==> src/rtl/mch3d_pkg.sv <==
// mch3d_pkg: shared definitions for the span rasteriser and the line stage.
//   - 249-bit span descriptor field widths and LSB offsets
//   - frameblock address / z widths
//   - per-span attribute and step bundles, span FSM states
//   - RGB565 packing helper
package mch3d_pkg;

  localparam int FB_ADDR_W = 10;
  localparam int Z_W       = 15;
  localparam int FRAC_W    = 9;
  localparam int SPAN_W    = 249;

  localparam int Y_W    = 8;
  localparam int X_W    = 3;
  localparam int SP_Z_W = 24;
  localparam int SP_R_W = 14;
  localparam int SP_G_W = 15;
  localparam int SP_B_W = 14;
  localparam int SP_U_W = 21;
  localparam int SP_V_W = 21;

  // Each step field is one bit wider than its attribute. Every attribute
  // is preceded (MSB side) by a single zero pad bit.
  localparam int SP_NV_LSB = 0;
  localparam int SP_V_LSB  = SP_NV_LSB + SP_V_W + 1;
  localparam int SP_NU_LSB = SP_V_LSB + SP_V_W + 1;
  localparam int SP_U_LSB  = SP_NU_LSB + SP_U_W + 1;
  localparam int SP_NB_LSB = SP_U_LSB + SP_U_W + 1;
  localparam int SP_B_LSB  = SP_NB_LSB + SP_B_W + 1;
  localparam int SP_NG_LSB = SP_B_LSB + SP_B_W + 1;
  localparam int SP_G_LSB  = SP_NG_LSB + SP_G_W + 1;
  localparam int SP_NR_LSB = SP_G_LSB + SP_G_W + 1;
  localparam int SP_R_LSB  = SP_NR_LSB + SP_R_W + 1;
  localparam int SP_NZ_LSB = SP_R_LSB + SP_R_W + 1;
  localparam int SP_Z_LSB  = SP_NZ_LSB + SP_Z_W + 1;
  localparam int SP_X_LSB  = SP_Z_LSB + SP_Z_W + 1;
  localparam int SP_YE_LSB = SP_X_LSB + X_W;
  localparam int SP_YS_LSB = SP_YE_LSB + Y_W;

  typedef struct packed {
    logic [SP_Z_W-1:0] z;
    logic [SP_R_W-1:0] r;
    logic [SP_G_W-1:0] g;
    logic [SP_B_W-1:0] b;
    logic [SP_U_W-1:0] u;
    logic [SP_V_W-1:0] v;
  } attr_t;

  typedef struct packed {
    logic [SP_Z_W:0] z;
    logic [SP_R_W:0] r;
    logic [SP_G_W:0] g;
    logic [SP_B_W:0] b;
    logic [SP_U_W:0] u;
    logic [SP_V_W:0] v;
  } step_t;

  typedef enum logic [1:0] {ST_IDLE, ST_RUN, ST_DRAIN} span_state_e;

  // Integer parts of the colour attributes, truncated to 5/6/5 bits.
  function automatic logic [15:0] rgb565(input logic [SP_R_W-1:0] r,
                                         input logic [SP_G_W-1:0] g,
                                         input logic [SP_B_W-1:0] b);
    return {r[SP_R_W-1 -: 5], g[SP_G_W-1 -: 6], b[SP_B_W-1 -: 5]};
  endfunction

endpackage

==> src/rtl/draw_span_attr_step.sv <==
// attr_step: one saturating interpolation step of an unsigned attribute.
//   val_i  : current attribute (unsigned, W bits)
//   step_i : signed per-pixel increment (W+1 bits)
//   up_i   : 1 = add step, 0 = subtract step
//   val_o  : stepped value clamped to [0, 2^W-1]
module attr_step
  import mch3d_pkg::*;
#(
  parameter int W = 24
) (
  input  logic [W-1:0] val_i,
  input  logic [W:0]   step_i,
  input  logic         up_i,
  output logic [W-1:0] val_o
);

  // Two extra bits hold the full range of unsigned +/- signed operands.
  logic signed [W+1:0] sum;

  always_comb begin
    if (up_i) sum = $signed({2'b00, val_i}) + $signed({step_i[W], step_i});
    else      sum = $signed({2'b00, val_i}) - $signed({step_i[W], step_i});
    if (sum[W+1])  val_o = '0;          // went negative
    else if (sum[W]) val_o = '1;        // overflowed the attribute range
    else           val_o = sum[W-1:0];
  end

endmodule

==> src/rtl/draw_span.sv <==
// draw_span: rasterises one vertical span into the frameblock.
//   clk, rst          : clock, synchronous active-high reset
//   span_data/start   : descriptor, latched on the start pulse while idle
//   span_done         : high while idle and ready for the next span
//   zbuf_rd/rdaddr    : z read, data returns on zbuf_rddata the next cycle
//   zbuf_wr/wraddr/wrdata : z write for visible pixels
//   pix_wr/wraddr/rgb/uv  : colour write, mirrors the z write
// Pipeline: stage 1 (RUN) reads z and steps attributes; stage 2 compares the
// returned z and writes. DRAIN gives the last pixel its stage-2 cycle.
module draw_span
  import mch3d_pkg::*;
#(
  parameter int Z_TEST_EN = 1
) (
  input  logic                 clk,
  input  logic                 rst,
  input  logic [SPAN_W-1:0]    span_data,
  input  logic                 span_start,
  output logic                 span_done,
  output logic [FB_ADDR_W-1:0] zbuf_rdaddr,
  output logic                 zbuf_rd,
  input  logic [Z_W-1:0]       zbuf_rddata,
  output logic [FB_ADDR_W-1:0] zbuf_wraddr,
  output logic                 zbuf_wr,
  output logic [Z_W-1:0]       zbuf_wrdata,
  output logic [FB_ADDR_W-1:0] pix_wraddr,
  output logic                 pix_wr,
  output logic [15:0]          pix_rgb,
  output logic [23:0]          pix_uv
);

  localparam int UV_W = SP_U_W - FRAC_W;

  span_state_e state_q, state_d;

  logic [Y_W-1:0]       y_q, y_d, ye_q, ye_d;
  logic [1:0]           x_q, x_d;
  logic                 up_q, up_d;
  attr_t                at_q, at_d, at_nx, at_in;
  step_t                st_q, st_d, st_in;

  logic                 done_q, done_d;
  logic                 rd_q, rd_d;
  logic [FB_ADDR_W-1:0] rdaddr_q, rdaddr_d;
  logic                 s2_vld_q, s2_vld_d;
  logic [FB_ADDR_W-1:0] s2_addr_q, s2_addr_d;
  logic [Z_W-1:0]       s2_z_q, s2_z_d;
  logic [15:0]          s2_rgb_q, s2_rgb_d;
  logic [23:0]          s2_uv_q, s2_uv_d;

  logic [Y_W-1:0]       in_ys, in_ye;
  logic [X_W-1:0]       in_x;
  logic                 z_pass;

  // ---------------------------------------------------------------- unpack
  assign in_ys = span_data[SP_YS_LSB +: Y_W];
  assign in_ye = span_data[SP_YE_LSB +: Y_W];
  assign in_x  = span_data[SP_X_LSB +: X_W];
  assign at_in = {span_data[SP_Z_LSB +: SP_Z_W], span_data[SP_R_LSB +: SP_R_W],
                  span_data[SP_G_LSB +: SP_G_W], span_data[SP_B_LSB +: SP_B_W],
                  span_data[SP_U_LSB +: SP_U_W], span_data[SP_V_LSB +: SP_V_W]};
  assign st_in = {span_data[SP_NZ_LSB +: SP_Z_W+1], span_data[SP_NR_LSB +: SP_R_W+1],
                  span_data[SP_NG_LSB +: SP_G_W+1], span_data[SP_NB_LSB +: SP_B_W+1],
                  span_data[SP_NU_LSB +: SP_U_W+1], span_data[SP_NV_LSB +: SP_V_W+1]};

  // x[2] selects a frameblock half handled elsewhere; pad bits are always 0.
  logic unused_bits;
  assign unused_bits = ^{in_x[2],
                         span_data[SP_Z_LSB + SP_Z_W], span_data[SP_R_LSB + SP_R_W],
                         span_data[SP_G_LSB + SP_G_W], span_data[SP_B_LSB + SP_B_W],
                         span_data[SP_U_LSB + SP_U_W], span_data[SP_V_LSB + SP_V_W]};

  // ------------------------------------------------------- attribute steps
  logic [SP_Z_W-1:0] z_nx;
  logic [SP_R_W-1:0] r_nx;
  logic [SP_G_W-1:0] g_nx;
  logic [SP_B_W-1:0] b_nx;
  logic [SP_U_W-1:0] u_nx;
  logic [SP_V_W-1:0] v_nx;

  attr_step #(.W(SP_Z_W)) u_step_z (.val_i(at_q.z), .step_i(st_q.z), .up_i(up_q), .val_o(z_nx));
  attr_step #(.W(SP_R_W)) u_step_r (.val_i(at_q.r), .step_i(st_q.r), .up_i(up_q), .val_o(r_nx));
  attr_step #(.W(SP_G_W)) u_step_g (.val_i(at_q.g), .step_i(st_q.g), .up_i(up_q), .val_o(g_nx));
  attr_step #(.W(SP_B_W)) u_step_b (.val_i(at_q.b), .step_i(st_q.b), .up_i(up_q), .val_o(b_nx));
  attr_step #(.W(SP_U_W)) u_step_u (.val_i(at_q.u), .step_i(st_q.u), .up_i(up_q), .val_o(u_nx));
  attr_step #(.W(SP_V_W)) u_step_v (.val_i(at_q.v), .step_i(st_q.v), .up_i(up_q), .val_o(v_nx));

  assign at_nx = {z_nx, r_nx, g_nx, b_nx, u_nx, v_nx};

  // ------------------------------------------------------------------- FSM
  always_ff @(posedge clk) begin
    if (rst) state_q <= ST_IDLE;
    else     state_q <= state_d;
  end

  always_comb begin
    state_d = state_q;
    case (state_q)
      ST_IDLE:  if (span_start) state_d = ST_RUN;
      ST_RUN:   if (y_q == ye_q) state_d = ST_DRAIN;
      ST_DRAIN: state_d = ST_IDLE;
      default:  state_d = ST_IDLE;
    endcase
  end

  // Output-side next values; every port is driven from a flop below, except
  // the write strobe which qualifies the registered stage-2 valid with the
  // depth compare on the returning read data.
  always_comb begin
    done_d    = (state_d == ST_IDLE);
    rd_d      = (state_d == ST_RUN);
    rdaddr_d  = {x_d, y_d};
    s2_vld_d  = (state_q == ST_RUN);
    s2_addr_d = {x_q, y_q};
    s2_z_d    = at_q.z[SP_Z_W-1 -: Z_W];
    s2_rgb_d  = rgb565(at_q.r, at_q.g, at_q.b);
    s2_uv_d   = {at_q.u[SP_U_W-1 -: UV_W], at_q.v[SP_V_W-1 -: UV_W]};
  end

  // --------------------------------------------------------- span datapath
  always_comb begin
    y_d  = y_q;
    ye_d = ye_q;
    x_d  = x_q;
    up_d = up_q;
    at_d = at_q;
    st_d = st_q;
    if (state_q == ST_IDLE && span_start) begin
      y_d  = in_ys;
      ye_d = in_ye;
      x_d  = in_x[1:0];
      up_d = (in_ye >= in_ys);
      at_d = at_in;
      st_d = st_in;
    end else if (state_q == ST_RUN && y_q != ye_q) begin
      y_d  = up_q ? y_q + Y_W'(1) : y_q - Y_W'(1);
      at_d = at_nx;
    end
  end

  always_ff @(posedge clk) begin
    if (rst) begin
      y_q       <= '0;
      ye_q      <= '0;
      x_q       <= '0;
      up_q      <= 1'b0;
      at_q      <= '0;
      st_q      <= '0;
      done_q    <= 1'b1;
      rd_q      <= 1'b0;
      rdaddr_q  <= '0;
      s2_vld_q  <= 1'b0;
      s2_addr_q <= '0;
      s2_z_q    <= '0;
      s2_rgb_q  <= '0;
      s2_uv_q   <= '0;
    end else begin
      y_q       <= y_d;
      ye_q      <= ye_d;
      x_q       <= x_d;
      up_q      <= up_d;
      at_q      <= at_d;
      st_q      <= st_d;
      done_q    <= done_d;
      rd_q      <= rd_d;
      rdaddr_q  <= rdaddr_d;
      s2_vld_q  <= s2_vld_d;
      s2_addr_q <= s2_addr_d;
      s2_z_q    <= s2_z_d;
      s2_rgb_q  <= s2_rgb_d;
      s2_uv_q   <= s2_uv_d;
    end
  end

  // Ties are rejected so coplanar surfaces keep the first-drawn pixel.
  assign z_pass = (Z_TEST_EN == 0) || (s2_z_q < zbuf_rddata);

  assign span_done   = done_q;
  assign zbuf_rd     = rd_q;
  assign zbuf_rdaddr = rdaddr_q;
  assign zbuf_wr     = s2_vld_q && z_pass;
  assign zbuf_wraddr = s2_addr_q;
  assign zbuf_wrdata = s2_z_q;
  assign pix_wr      = zbuf_wr;
  assign pix_wraddr  = s2_addr_q;
  assign pix_rgb     = s2_rgb_q;
  assign pix_uv      = s2_uv_q;

endmodule
==> config.mk <==
export PLATFORM = asap7
export DESIGN_NAME = draw_span
export DESIGN_NICKNAME = d
export VERILOG_FILES = /design/src/rtl/mch3d_pkg.sv /design/src/rtl/draw_span_attr_step.sv /design/src/rtl/draw_span.sv
export SDC_FILE = /design/constraint.sdc
export NUM_CORES = 1
export LEC_CHECK = 0
export ABC_AREA = 1
export BUFFER_PORTS_ARGS = -buffer_cell BUFx4_ASAP7_75t_R
export CAP_MARGIN = 20
export CORE_ASPECT_RATIO = 0.75
export CORE_MARGIN = 1
export CORE_UTILIZATION = 25
export CORNER = BC
export DETAILED_ROUTE_END_ITERATION = 10
export SYNTH_ARGS = -nofsm -noshare
export SYNTH_HDL_FRONTEND = slang
export SYNTH_HIERARCHICAL = 1
export SYNTH_MINIMUM_KEEP_SIZE = 0
export SYNTH_SLANG_ARGS = --single-unit
==> constraint.sdc <==
# times in ps, capacitances in fF
create_clock -name clk -period 650 [get_ports clk]
set_clock_uncertainty 15 [all_clocks]
set_input_delay 162.5 -clock clk [delete_from_list [all_inputs] [get_ports clk]]
set_output_delay 162.5 -clock clk [all_outputs]
set_load 2 [all_outputs]
# [Word level (Yosys, flattened, before mapping)]
# Cells that the tools add are included.
[totals] input_bits=267 regBits=323 output_inout_bits=89
[op_classes] n_addsub=14 eq_ne=4 magnitude_cmp=2 n_reduce_logical=6 mux=27
[ops] op="109-bit two-way mux" count=2
[ops] op="21-bit two-way mux" count=4
[ops] op="14-bit two-way mux" count=4
[ops] op="24-bit two-way mux" count=2
[ops] op="22-bit by 22-bit adder with 23-bit output" count=2
[ops] op="23-bit two-way mux" count=2
[ops] op="22-bit by 22-bit subtractor with 23-bit output" count=2
[ops] op="15-bit by 15-bit adder with 16-bit output" count=2
[ops] op="16-bit two-way mux" count=2
[ops] op="15-bit by 15-bit subtractor with 16-bit output" count=2
[ops] op="15-bit two-way mux" count=2
[ops] op="25-bit by 25-bit adder with 26-bit output" count=1
[ops] op="26-bit two-way mux" count=1
[ops] op="25-bit by 25-bit subtractor with 26-bit output" count=1
[ops] op="8-bit two-way mux" count=3
[ops] op="16-bit by 16-bit adder with 17-bit output" count=1
[ops] op="17-bit two-way mux" count=1
[ops] op="16-bit by 16-bit subtractor with 17-bit output" count=1
[ops] op="15-bit < comparator" count=1
[ops] op="8-bit by 1-bit adder with 8-bit output (second input constant)" count=1
[ops] op="8-bit == test" count=1
[ops] op="8-bit >= comparator" count=1
[ops] op="8-bit inequality test" count=1
[ops] op="8-bit by 1-bit subtractor with 8-bit output (second input constant)" count=1
[ops] op="6 further kinds" count=12

# [Longest topological paths before layout]
# Gate-level depths: netlist of the first run.
[depth] word_depth=6 ltp_mapped=25 ltp_nobuf=22

# [Cells and area by module]
# Netlist of the first run, hierarchy kept.
[by_module_without_submodules] module="draw_span" seq_area_each_um2=90.979 n_inst=1 cells_each=1737 area_per_inst_um2=211.920
[by_module_without_submodules] module="attr_step at u_step_u ..." seq_area_each_um2=0.000 n_inst=2 cells_each=509 area_per_inst_um2=53.538
[by_module_without_submodules] module="attr_step at u_step_b ..." seq_area_each_um2=0.000 n_inst=2 cells_each=285 area_per_inst_um2=29.247
[by_module_without_submodules] module="attr_step at u_step_z" seq_area_each_um2=0.000 n_inst=1 cells_each=546 area_per_inst_um2=55.710
[by_module_without_submodules] module="attr_step at u_step_g" seq_area_each_um2=0.000 n_inst=1 cells_each=317 area_per_inst_um2=31.318

# [Worst setup path before layout of the first run]
# No wires, ideal clock.
[synth_path] path_kind="reg-to-reg" from="reg up_q" to="reg at_q[100] (netlist name)" synth_period_minus_slack_ps=503.5 setup_slack_ps=146.5 stages_incl_launch_ff=25 setup_time_ps=15.0 t_required_ps=620.0 t_arrival_ps=473.5 cell_sequence="DFFHQNx1 -> BUFx2 -> INVx2 -> INVx2 -> BUFx10 -> BUFx3 -> BUFx3 -> OA21x2 -> FAx1 -> NOR2x1 -> OAI21x1 -> AOI21x1 -> NOR2x1 -> AOI21x1 -> OAI21x1 -> NAND2x1 -> NOR2x1 -> OAI21x1 -> NAND2x1 -> AOI21x1 -> BUFx6f -> AOI21x1 -> AO21x1 -> NOR2x1 -> AOI21x1"
[synth_between] elab_chain_len=5
[synth_rtl] item="start: declaration" line_no="draw_span.sv:38" source="logic up_q, up_d;"
[synth_rtl] item="start signal: assignment" line_no="draw_span.sv:161" source="up_q <= up_d;"
[synth_rtl] item="26-bit two-way mux *" line_no="draw_span_attr_step.sv:21" source="if (up_i) sum = $signed({2'b00, val_i}) + $signed({step_i[W], step_i});"
[synth_rtl] item="24-bit two-way mux" line_no="draw_span_attr_step.sv:24" source="else if (sum[W]) val_o = '1;"
[synth_rtl] item="24-bit two-way mux *" line_no="draw_span_attr_step.sv:23" source="if (sum[W+1]) val_o = '0;"
[synth_rtl] item="named net z_nx[15]" line_no="draw_span.sv:74" source="logic [SP_Z_W-1:0] z_nx;"
[synth_rtl] item="109-bit two-way mux *" line_no="draw_span.sv:135" source="end else if (state_q == ST_RUN && y_q != ye_q) begin"
[synth_rtl] item="109-bit two-way mux *" line_no="draw_span.sv:128" source="if (state_q == ST_IDLE && span_start) begin"
[synth_rtl] item="end signal: assignment" line_no="draw_span.sv:162" source="at_q <= at_d;"
[synth_rtl] item="end: declaration" line_no="draw_span.sv:39" source="attr_t at_q, at_d, at_nx, at_in;"
# Mark *: on every way through the listed nets, which the timed path passes. The rest lies on a longest branch. The select of a mux whose other input is x is not followed.
# A chain may end at the register's enable or synchronous reset.

# [Worst setup path after layout of the first run]
[layout_path] from="reg up_q" to="reg at_q[27] (netlist name)"
[layout_between] elab_chain_len=5
[layout_rtl] item="23-bit two-way mux *" line_no="draw_span_attr_step.sv:21"
[layout_rtl] item="21-bit two-way mux" line_no="draw_span_attr_step.sv:24"
[layout_rtl] item="21-bit two-way mux *" line_no="draw_span_attr_step.sv:23"
[layout_rtl] item="named net u_nx[6]" line_no="draw_span.sv:78" source="logic [SP_U_W-1:0] u_nx;"
[layout_rtl] item="109-bit two-way mux *" line_no="draw_span.sv:135"
[layout_rtl] item="109-bit two-way mux *" line_no="draw_span.sv:128"
# Marks and branches as above.

==> results of run 1 <==
==> area by class of cell <==
cell class / instances / area (um^2)
clock buffer: 29 / 11.36
timing repair buffer: 387 / 40.24
multi-input combinational: 2847 / 315.9
clock inverter: 5 / 0.5978
inverter: 819 / 36.55
fill: 8221 / 1334
sequential: 312 / 91.01
tap: 343 / 10.00
==> logic make-up (layout without fill, tap and decap cells) <==
group	after synthesis	in the layout	synth area share (%)
DFF	312	312	19.59
adders and majority gates	16	16	0.5775
buffers and inverters	1029	1240	12.45
xor gates and xnor gates	186	186	6.460
AOI/OAI and AO/OA	1348	1348	32.03
and+or+nand+nor	1297	1297	28.90
==> through the flow <==
step / cell area, um^2 / std cells
2_1_floorplan: 464.5 / 4188
3_3_place_gp: 492.5 / 4703
3_5_place_dp: 493.7 / 4708
4_1_cts: 505.7 / 4742
5_1_grt: 505.7 / 4742
6_report: 505.7 / 4742
==> routing by layer <==
| metal | routed length (um) | track usage (%) |
|---|---|---|
| M7 | 0 | 0 |
| M6 | 7 | 0.04525 |
| M5 | 517 | 1.726 |
| M4 | 815 | 1.860 |
| M3 | 5713 | 14.02 |
| M2 | 5018 | 16.60 |
==> path summary, 6_finish.rpt <==
kind | startpoint | to
min | at_q[66] | pix_rgb[6]
min reg2reg | at_q[66] | pix_rgb[6]
max | up_q | at_q[27]
max reg2reg | up_q | at_q[27]
==> power by group <==
group	internal [mW]	leakage [nW]	switching [mW]
Clock	0.534	12.3	0.310
Combinational	1.38	253	2.12
Sequential	0.917	50.3	0.0883
Total	2.83	316	2.51
==> flip-flops by register name, summed over array words and instances, names as in the netlist <==
signal,cells
st_q,115
at_q,109
up_q,1
ye_q,8
zbuf_wrdata,15
pix_wraddr,10
zbuf_rdaddr,1
span_done,1
x_q,2
state_q,2
pix_rgb,16
s2_vld_q,1
y_q,7
pix_uv,24
==> synthesized netlist by cell type, types with 4 or more instances <==
library cell / instances
DFFHQNx1: 312
NOR3x1: 49
AOI21x1: 532
BUFx6f: 35
OA22x2: 5
XNOR2x1: 10
INVx1: 788
INVx4: 4
BUFx4f: 9
AND3x1: 140
AND2x2: 59
OR2x2: 9
FAx1: 8
BUFx12f: 13
NOR3x2: 4
BUFx3: 28
AO21x1: 168
NOR2x2: 70
NAND2x2: 68
XNOR2x2: 51
BUFx2: 121
OAI21x1: 366
NAND2x1: 354
AND4x1: 5
XOR2x2: 123
INVx2: 25
NOR2x1: 429
NAND3x1: 103
MAJx2: 8
OA21x2: 266
OA211x2: 4
==> placed cells by master (no fill, tap or decap), types with 49 or more instances in the layout <==
| master | count |
|---|---|
| NOR3x1 | 49 |
| NAND2x1 | 354 |
| XNOR2x2 | 51 |
| AND2x2 | 58 |
| XOR2x2 | 123 |
| INVx1 | 787 |
| AND3x1 | 139 |
| DFFHQNx1 | 311 |
| BUFx4 | 348 |
| NOR2x2 | 70 |
| OAI21x1 | 366 |
| NAND3x1 | 103 |
| NAND2x2 | 68 |
| OA21x2 | 266 |
| AOI21x1 | 532 |
| NOR2x1 | 429 |
| AO21x1 | 168 |
==> worst max-delay path, stage by stage (launching register included) <==
cell and delay (ps):
DFFHQNx1 79, INVx3 27, BUFx3 46, INVx4 40, OAI21x1 35, NAND3x1 26
OAI21x1 11, AOI21x1 15, NOR2x1 19, NAND2x1 26, INVx1 16, AOI21x1 12
NAND2x1 11, AOI21x1 17, NOR2x1 11, OAI21x1 13, NAND2x2 31, AOI21x1 17
AO21x1 17, OAI21x1 8, AOI21x1 14
==> results_dict.tcl, run 1 <==
set metrics [dict create \
    gp_congestion 0.5808 \
    finalMaxSlewViolations 0 \
    max_freq_ghz 1.768 \
    cts-htree-levels 1 \
    yosys_register_bits 312 \
    peakVddDrop_uv 2770 \
    grt_pass1_wl_mm 18.03 \
    io_buffers 348 \
    ys_types 43 \
    synth_cells 4188 \
    die_y_um 39.33 \
    avgRoutedWirePerCell_um 2.546 \
    syn_to_final_growth_pct 8.858 \
    grt_usage_pct 7.032 \
    rows 137 \
    hold_path.class "reg -> reg" \
    cts.clk_slew.worst_paths_ps 16 \
    outcome "completed" \
    vias 33290 \
    drv_cap 0 \
    fin_crit_sh_pct 87.00 \
    grt_pass1_vias 31120 \
    drc 0 \
    hold_violations 0 \
    cts.path.max_buffers 3 \
    seq_area_frac_synth_pct 19.59 \
    ys_warn_count 38 \
    worst-setup-path-type "reg -> reg" \
    totalPowerFinal_mw 5.341 \
    diodes 0 \
    reg2reg_depth 20 \
    synth_area_leader_cell "DFFHQNx1" \
    coreArea_um2 1840 \
    synth_top_area_share_pct 19.59 \
    slew_headroom_pct 29.35 \
    synthFlopType "DFFHQNx1" \
    cts_setup_buffers 0 \
    cts_tree "done" \
    ant_nets 0 \
    place_hpwl_mm 9.777 \
    fin_nets 4663 \
    power_density_nw_per_um2 10560 \
    hold_buffers 0 \
    cp_max_fo 28 \
    netlist_area_um2 464.5 \
    worstPathArrival_ps 600 \
    whs_path_depth 1 \
    dr.pass1.iters 4 \
    drive_above_1_share_pct 25.62 \
    die-area_um2 2036 \
    fin_util_pct 27.49 \
    setup-tns-final_ps 0 \
    numCtsBuffers 21 \
    gr-total-overflow 0 \
    startpoint_type "register" \
    drt-initial-drc-count 388 \
    clkSinkCount 312 \
    syn-num-nets 4463 \
    post-place-ws_ps 96.62 \
    fin_crit_ps 565.5 \
    postSynth.asyncResetShare_pct 0 \
    cts-resized-gates 0 \
    holdWs_ps 19.41 \
    setup_slack_ps 84.53 \
    grt_max_degree 119 \
    p_leak_nw 316.0 \
    worst_setup_path_end_kind "register" \
    syn_avg_cell_area_um2 0.1109 \
    clock-root-buffer "BUFx16f" \
    worstMarginPinSlew_ps 226.1 \
    start_util_pct 25.25 \
    wl_mm 12.07 \
    clk_latency_ps 70 \
    setup_viol 0 \
    rsz0062_at_grt "no" \
    crit_required_ps 684 \
    vias_per_cell 7.020 \
    io_pins 356 \
    reg2reg_slack_ps 85 \
    synth_area_leaders "DFFHQNx1 20%, AOI21x1 13%, OAI21x1 9.2%, NOR2x1 8.1%, INVx1 7.4%" \
    die_x_um 51.77 \
]
(Power assumes the default switching activity.)
==> run 2, diff against run 1 <==
Settings changed: CELL_PAD_IN_SITES_DETAIL_PLACEMENT from default to 0, CELL_PAD_IN_SITES_GLOBAL_PLACEMENT from default to 1, PLACE_DENSITY_LB_ADDON from default to 0.1, SETUP_SLACK_MARGIN from default to 30.0.
==> run 2 against run 1 <==
Net effect: the run now ends with slew limit unresolved; cell count is essentially flat; global-route usage grew 0.53 points; routed wire length grew 7.3%; sequential power is essentially flat; die area is the same; worst setup slack gained 56 ps; combinational power is essentially flat; cell area grew 0.13%; non-clock buffer count shrank 5; register-to-register slack gained 56 ps; highest routed layer is now M5.
==> results_dict.tcl, run 2 (same netlist as run 1, synthesis figures left out) <==
set metrics [dict create \
    grt_pass1_vias 31000 \
    hold_violations 0 \
    crit_cells 21 \
    cts_setup_buffers 0 \
    setup_viol 0 \
    gp_congestion 0.5529 \
    cp_slowest_stage_delay_ps 36 \
    outcome "finished with violations" \
    grt_pass1_wl_mm 19.08 \
    drc 0 \
    rows 137 \
    m4_length_um 556 \
    hold_buffers 0 \
    startpoint_type "register" \
    cp_top_family "compound AO/OA/AOI/OAI gates" \
    crit_start "up_q" \
    final_cell_count_no_fill 4743 \
    p_clk_share_pct 16.7 \
    vias 32770 \
    m2_length_mm 5.988 \
    reg2reg_slack_ps 141 \
    peakVddDrop_uv 3362 \
    comb_power_share_pct 64.8 \
    clk_latency_ps 71 \
    finalMaxSlewViolations 75 \
    power_density_nw_per_um2 10720 \
    top_layer "M5" \
    cts-htree-levels 1 \
    violations "slew limit" \
    whs_path_depth 1 \
    drv_cap 0 \
    reg2reg_to "at_q[25]" \
    cts.path.max_buffers 3 \
    worstPathArrival_ps 547 \
    start_util_pct 25.25 \
    crit_top_cell "AOI21x1" \
    final_cell_mix "787 x INVx1, 532 x AOI21x1, 429 x NOR2x1" \
    p_sw_mw 2.558 \
    place_hpwl_mm 10.30 \
    p_leak_nw 316.2 \
    cp_num_buf_inv 5 \
    clock-root-buffer "BUFx16f" \
    fin_crit_ps 509.4 \
    coreArea_um2 1840 \
    cts_tree "done" \
    dr.pass1.iters 4 \
    cp_slowest_cell "DFFHQNx1" \
    numCtsBuffers 22 \
    worst_setup_path_end_kind "register" \
    slew_headroom_pct -39.50 \
    reg2reg_depth 21 \
    largest_reg_flops 115 \
    drt-initial-drc-count 346 \
    nFillCells 8862 \
    cp_cell_sequence "BUFx3 -> INVx3 -> BUFx3 -> INVx4 -> OAI21x1 -> NAND3x1 -> OAI21x1 -> AOI21x1 -> NOR2x1 -> NAND2x1 -> INVx1 -> AOI21x1 -> NAND2x1 -> AOI21x1 -> NOR2x1 -> OAI21x1 -> NAND2x2 -> AOI21x1 -> AO21x1 -> OAI21x1 -> AOI21x1" \
    io_pins 356 \
    die-area_um2 2036 \
    clkSinkCount 312 \
    p_int_mw 2.868 \
    rsz0062_at_grt "no" \
    vias_per_cell 6.909 \
    layout_commonest_cell "INVx1" \
    drive_above_1_share_pct 25.64 \
    max_freq_ghz 1.963 \
    power_frac_seq_pct 18.5 \
    gr-total-overflow 0 \
    wl_m3_mm 5.955 \
    dp_cells 4703 \
    avgRoutedWirePerCell_um 2.732 \
    wl_mm 12.96 \
    cp_max_fo 21 \
    fin_crit_sh_pct 78.37 \
    diodes 0 \
    cts-resized-gates 0 \
    worstMarginPinSlew_ps 446.4 \
    cts.clk_slew.worst_paths_ps 15 \
    fin_nets 4659 \
    die_y_um 39.33 \
    syn_to_final_growth_pct 9.002 \
    min-delay-start "at_q[41]" \
    worst-setup-path-type "reg -> reg" \
    hold_path_end "pix_uv[23]" \
    ant_nets 0 \
    grt_max_degree 119 \
    crit_required_ps 688 \
    holdWs_ps 20.02 \
    swShare_pct 47.14 \
    regMostFlops "st_q" \
    hold_path.class "reg -> reg" \
    grt_usage_pct 7.563 \
    reg2reg_from "up_q" \
    setup-tns-final_ps 0 \
    io_buffers 348 \
    die_x_um 51.77 \
]
## run 2: cell types whose count changed in the layout (fill, tap and decap cells not counted), sizes merged
| cell | delta |
|---|---|
| CKINVDC | +2 |
| BUF | -1 |
## run 2: worst register-to-register path, delay by kind of cell (launching register included)
kind	cells	stage delay [ps]
flip-flops	1	36
AO/OA/AOI/OAI	10	186
AND/OR/NAND/NOR	6	126
buffers and inverters	5	131
## run 2: power by group through the flow
stage | combinational (mW) | clock, mW | sequential, mW
after floorplan | 3.22 | 0 | 1.01
after global placement | 3.56 | 0 | 1.03
after detailed placement | 3.56 | 0 | 1.03
after CTS | 3.56 | 0.929 | 1.01
after global routing | 3.72 | 0.953 | 1.01
final | 3.52 | 0.905 | 1.00
## run 2: worst max-delay path by stage
stage	to	slack [ps]
after global placement	at_q[99]	147
after global routing	at_q[22]	111
after floorplan	at_q[100]	146
after CTS	at_q[99]	137
after detailed placement	at_q[99]	141
final	at_q[25]	141
## run 2: layout make-up
cell class | count | area (um^2) | area share, %
multi-input cells | 2847 | 315.9 | 62.39
flip-flops and latches | 312 | 91.01 | 17.97
repair buffers | 382 | 39.42 | 7.786
inverters | 819 | 36.55 | 7.219
clock buffers | 33 | 12.26 | 2.422
well taps | 343 | 10.00 | 1.975
clock inverters | 7 | 1.181 | 0.2332
## run 2: per-layer routing
metal,vias up,GRT usage [%]
M1,13590,-
M2,18110,18.99
M3,764,14.64
M4,314,1.638
M5,0,1.583
M6,0,0
M7,-,0
## run 2: stage by stage
stage	total power, mW	util [%]	setup slack [ps]	cell area (um^2)
2_1_floorplan	4.225	-	146.5	464.5
3_3_place_gp	4.587	26.74	146.6	492.0
3_5_place_dp	4.585	26.79	140.6	492.9
4_1_cts	5.498	27.52	137.4	506.3
5_1_grt	5.686	27.52	111.4	506.3
6_report	5.426	27.52	140.6	506.3
==> run 3, diff against run 2 <==
Settings changed: ABC_AREA 1 to 0.
Clock period 650 ps to 460 ps, I/O delays scaled along.
==> run 3 against run 2 <==
Net effect: the run now ends clean; synthesized cell count decreased by 19%; sequential share of layout area increased by 2.2 points; cell area decreased by 11%; area after synthesis decreased by 14%; non-clock buffer count increased by 91; global-route usage increased by 0.097 points; flip-flop and latch count unchanged; fmax increased by 18%; largest cell class unchanged.
==> results_dict.tcl, run 3 <==
set metrics [dict create \
    crit_required_ps 506 \
    rows 128 \
    synth-simple-area-share_pct 22.61 \
    drc 0 \
    grt_max_degree 89 \
    reg2reg_from "up_q" \
    crit_start "up_q" \
    totalPowerFinal_mw 6.339 \
    peakVddDrop_uv 4405 \
    postSynth.asyncResetShare_pct 0 \
    synth_cells 3385 \
    cts-htree-levels 1 \
    cts.clk_slew.worst_paths_ps 14 \
    power_density_nw_per_um2 14030 \
    min-delay-start "x_q[0]" \
    grt_usage_pct 7.660 \
    ys_types 56 \
    cp_slowest_stage_delay_ps 47 \
    holdWs_ps 21.81 \
    synth_compound_area_share_pct 30.16 \
    die_x_um 48.24 \
    synth.most_common_cell "INVx1" \
    cp_slowest_cell "DFFHQNx2" \
    dr.pass1.iters 3 \
    grt_pass1_vias 27500 \
    cp_num_buf_inv 3 \
    synth_adder_area_share_pct 2.404 \
    gp_congestion 0.5521 \
    gr-total-overflow 0 \
    finalMaxSlewViolations 0 \
    max_freq_ghz 2.320 \
    clk_latency_ps 69 \
    hold_buffers 0 \
    io_buffers 348 \
    ant_nets 0 \
    startpoint_type "register" \
    hold_path.class "reg -> reg" \
    syn-num-nets 3660 \
    drive_above_1_share_pct 51.44 \
    largest_reg_flops 115 \
    vias 29720 \
    nFillCells 7645 \
    coreArea_um2 1596 \
    die-area_um2 1770 \
    synth_xor_area_share_pct 12.33 \
    clock-root-buffer "BUFx16f" \
    cp_max_fo 16 \
    worst_setup_path_end_kind "register" \
    yosys_register_bits 312 \
    cp_top_family "compound AO/OA/AOI/OAI gates" \
    grt_pass1_wl_mm 16.91 \
    hold_violations 0 \
    avgRoutedWirePerCell_um 2.938 \
    syn_to_final_growth_pct 12.69 \
    netlist_area_um2 400.9 \
    synth_area_leader_cell "DFFHQNx1" \
    worstPathArrival_ps 477 \
    worstMarginPinSlew_ps 228.2 \
    rsz0062_at_grt "yes" \
    place_hpwl_mm 9.215 \
    die_y_um 36.68 \
    clkSinkCount 312 \
    p_leak_nw 315.4 \
    cts.path.max_buffers 3 \
    synth_common_cells "434 x INVx1, 408 x OA21x2, 312 x DFFHQNx1" \
    synthFlopType "DFFHQNx1" \
    drt-initial-drc-count 575 \
    synth_top_area_share_pct 22.69 \
    vias_per_cell 7.446 \
    final_cell_mix "428 x INVx1, 408 x OA21x2, 345 x BUFx4" \
    ys_warn_count 38 \
    start_util_pct 25.13 \
    synth_comb_area_leader "compound AO/OA/AOI/OAI gates" \
    worst-setup-path-type "reg -> reg" \
    outcome "completed" \
    fin_util_pct 28.31 \
    fin_nets 3931 \
    setup-tns-final_ps 0 \
    fin_crit_ps 431.0 \
    layout_commonest_cell "INVx1" \
    slew_headroom_pct 28.70 \
    wl_mm 11.73 \
    setup_viol 0 \
    diodes 0 \
    io_pins 356 \
    cp_cell_sequence "INVx4 -> INVx4 -> AND2x4 -> XNOR2x2 -> FAx1 -> OR2x2 -> OA31x2 -> OA31x2 -> AO32x1 -> AO32x1 -> OAI21x1 -> OR3x1 -> AND3x1 -> OR4x2 -> BUFx6f -> OA21x2 -> AO21x1 -> OA21x2" \
    cts_tree "done" \
    synth_area_leaders "DFFHQNx1 23%, OA21x2 10%, XNOR2x2 6.9%, NOR2x1 5.5%, XOR2x2 5.3%" \
    regMostFlops "st_q" \
    drv_cap 0 \
    numCtsBuffers 21 \
    seq_area_frac_synth_pct 22.69 \
    fin_crit_sh_pct 93.69 \
    syn_avg_cell_area_um2 0.1184 \
]
-- run 3: routing by layer --
metal | up-vias | routed length, um | share of wire, % | track usage [%]
M7 | - | 0 | 0 | 0
M6 | 0 | 0 | 0 | 0
M5 | 2 | 574 | 4.9 | 2.211
M4 | 331 | 482 | 4.1 | 1.579
M3 | 842 | 5437 | 46 | 15.12
M2 | 16530 | 5232 | 45 | 18.37
M1 | 12010 | - | - | -
-- run 3: cells by family (layout without fill, tap and decap cells) --
kind of cell               count (synthesis)  after routing
buffers and inverters                    664            946
DFF                                      312            312
xor gates and xnor gates                 308            309
AOI/OAI and AO/OA                       1054           1056
adders and majority gates                 69             69
and+or+nand+nor                          978            978
-- run 3: what timing repair did --
action                                  CTS  global route
setup buffers                             7            16
gates cloned                              1             2
pin swaps                                11            19
gates resized for setup                  16            16
endpoints found under the hold margin     0             0
endpoints found under the setup margin   52            90
-- run 3: power by group --
group          leakage, nW  switching [mW]  total (mW)  internal [mW]
registers             50.3          0.0981        1.31           1.22
clock network         10.9           0.442        1.10          0.659
logic                  254            1.78        3.92           2.14
total                  315            2.32        6.34           4.02
-- run 3: final cells by class --
cell class                 count  area [um^2]  share of cell area [%]
multi-input combinational   2412        271.8                   60.16
sequential                   312        90.99                   20.14
timing repair buffer         473        48.42                   10.72
inverter                     436        19.29                   4.270
clock buffer                  29        9.987                   2.211
tap                          321        9.360                   2.072
clock inverter                 8        1.954                  0.4324
-- run 3: final timing paths --
kind,depth (start not counted),to,slack [ps]
hold reg to reg,1,pix_wraddr[8],22
hold / removal,1,pix_wraddr[8],22
setup reg to reg,18,at_q[96],29
setup / recovery,18,at_q[96],29
-- run 3: per-stage QoR --
step	instances	area, um^2	setup WS (ps)
6_report	3991	451.8	29.01
5_1_grt	3991	451.8	16.80
4_1_cts	3973	449.6	24.81
3_5_place_dp	3928	436.4	15.90
3_3_place_gp	3928	436.4	17.45
2_1_floorplan	3385	401.2	15.05
-- run 3: worst reg2reg max path, stage by stage (launching register included) --
cell and delay [ps]:
DFFHQNx2 47, INVx4 12, INVx4 11, AND2x4 14
XNOR2x2 26, FAx1 24, OR2x2 21, OA31x2 24
OA31x2 21, AO32x1 23, AO32x1 25, OAI21x1 15
OR3x1 27, AND3x1 13, OR4x2 34, BUFx6f 17
OA21x2 27, AO21x1 15, OA21x2 16
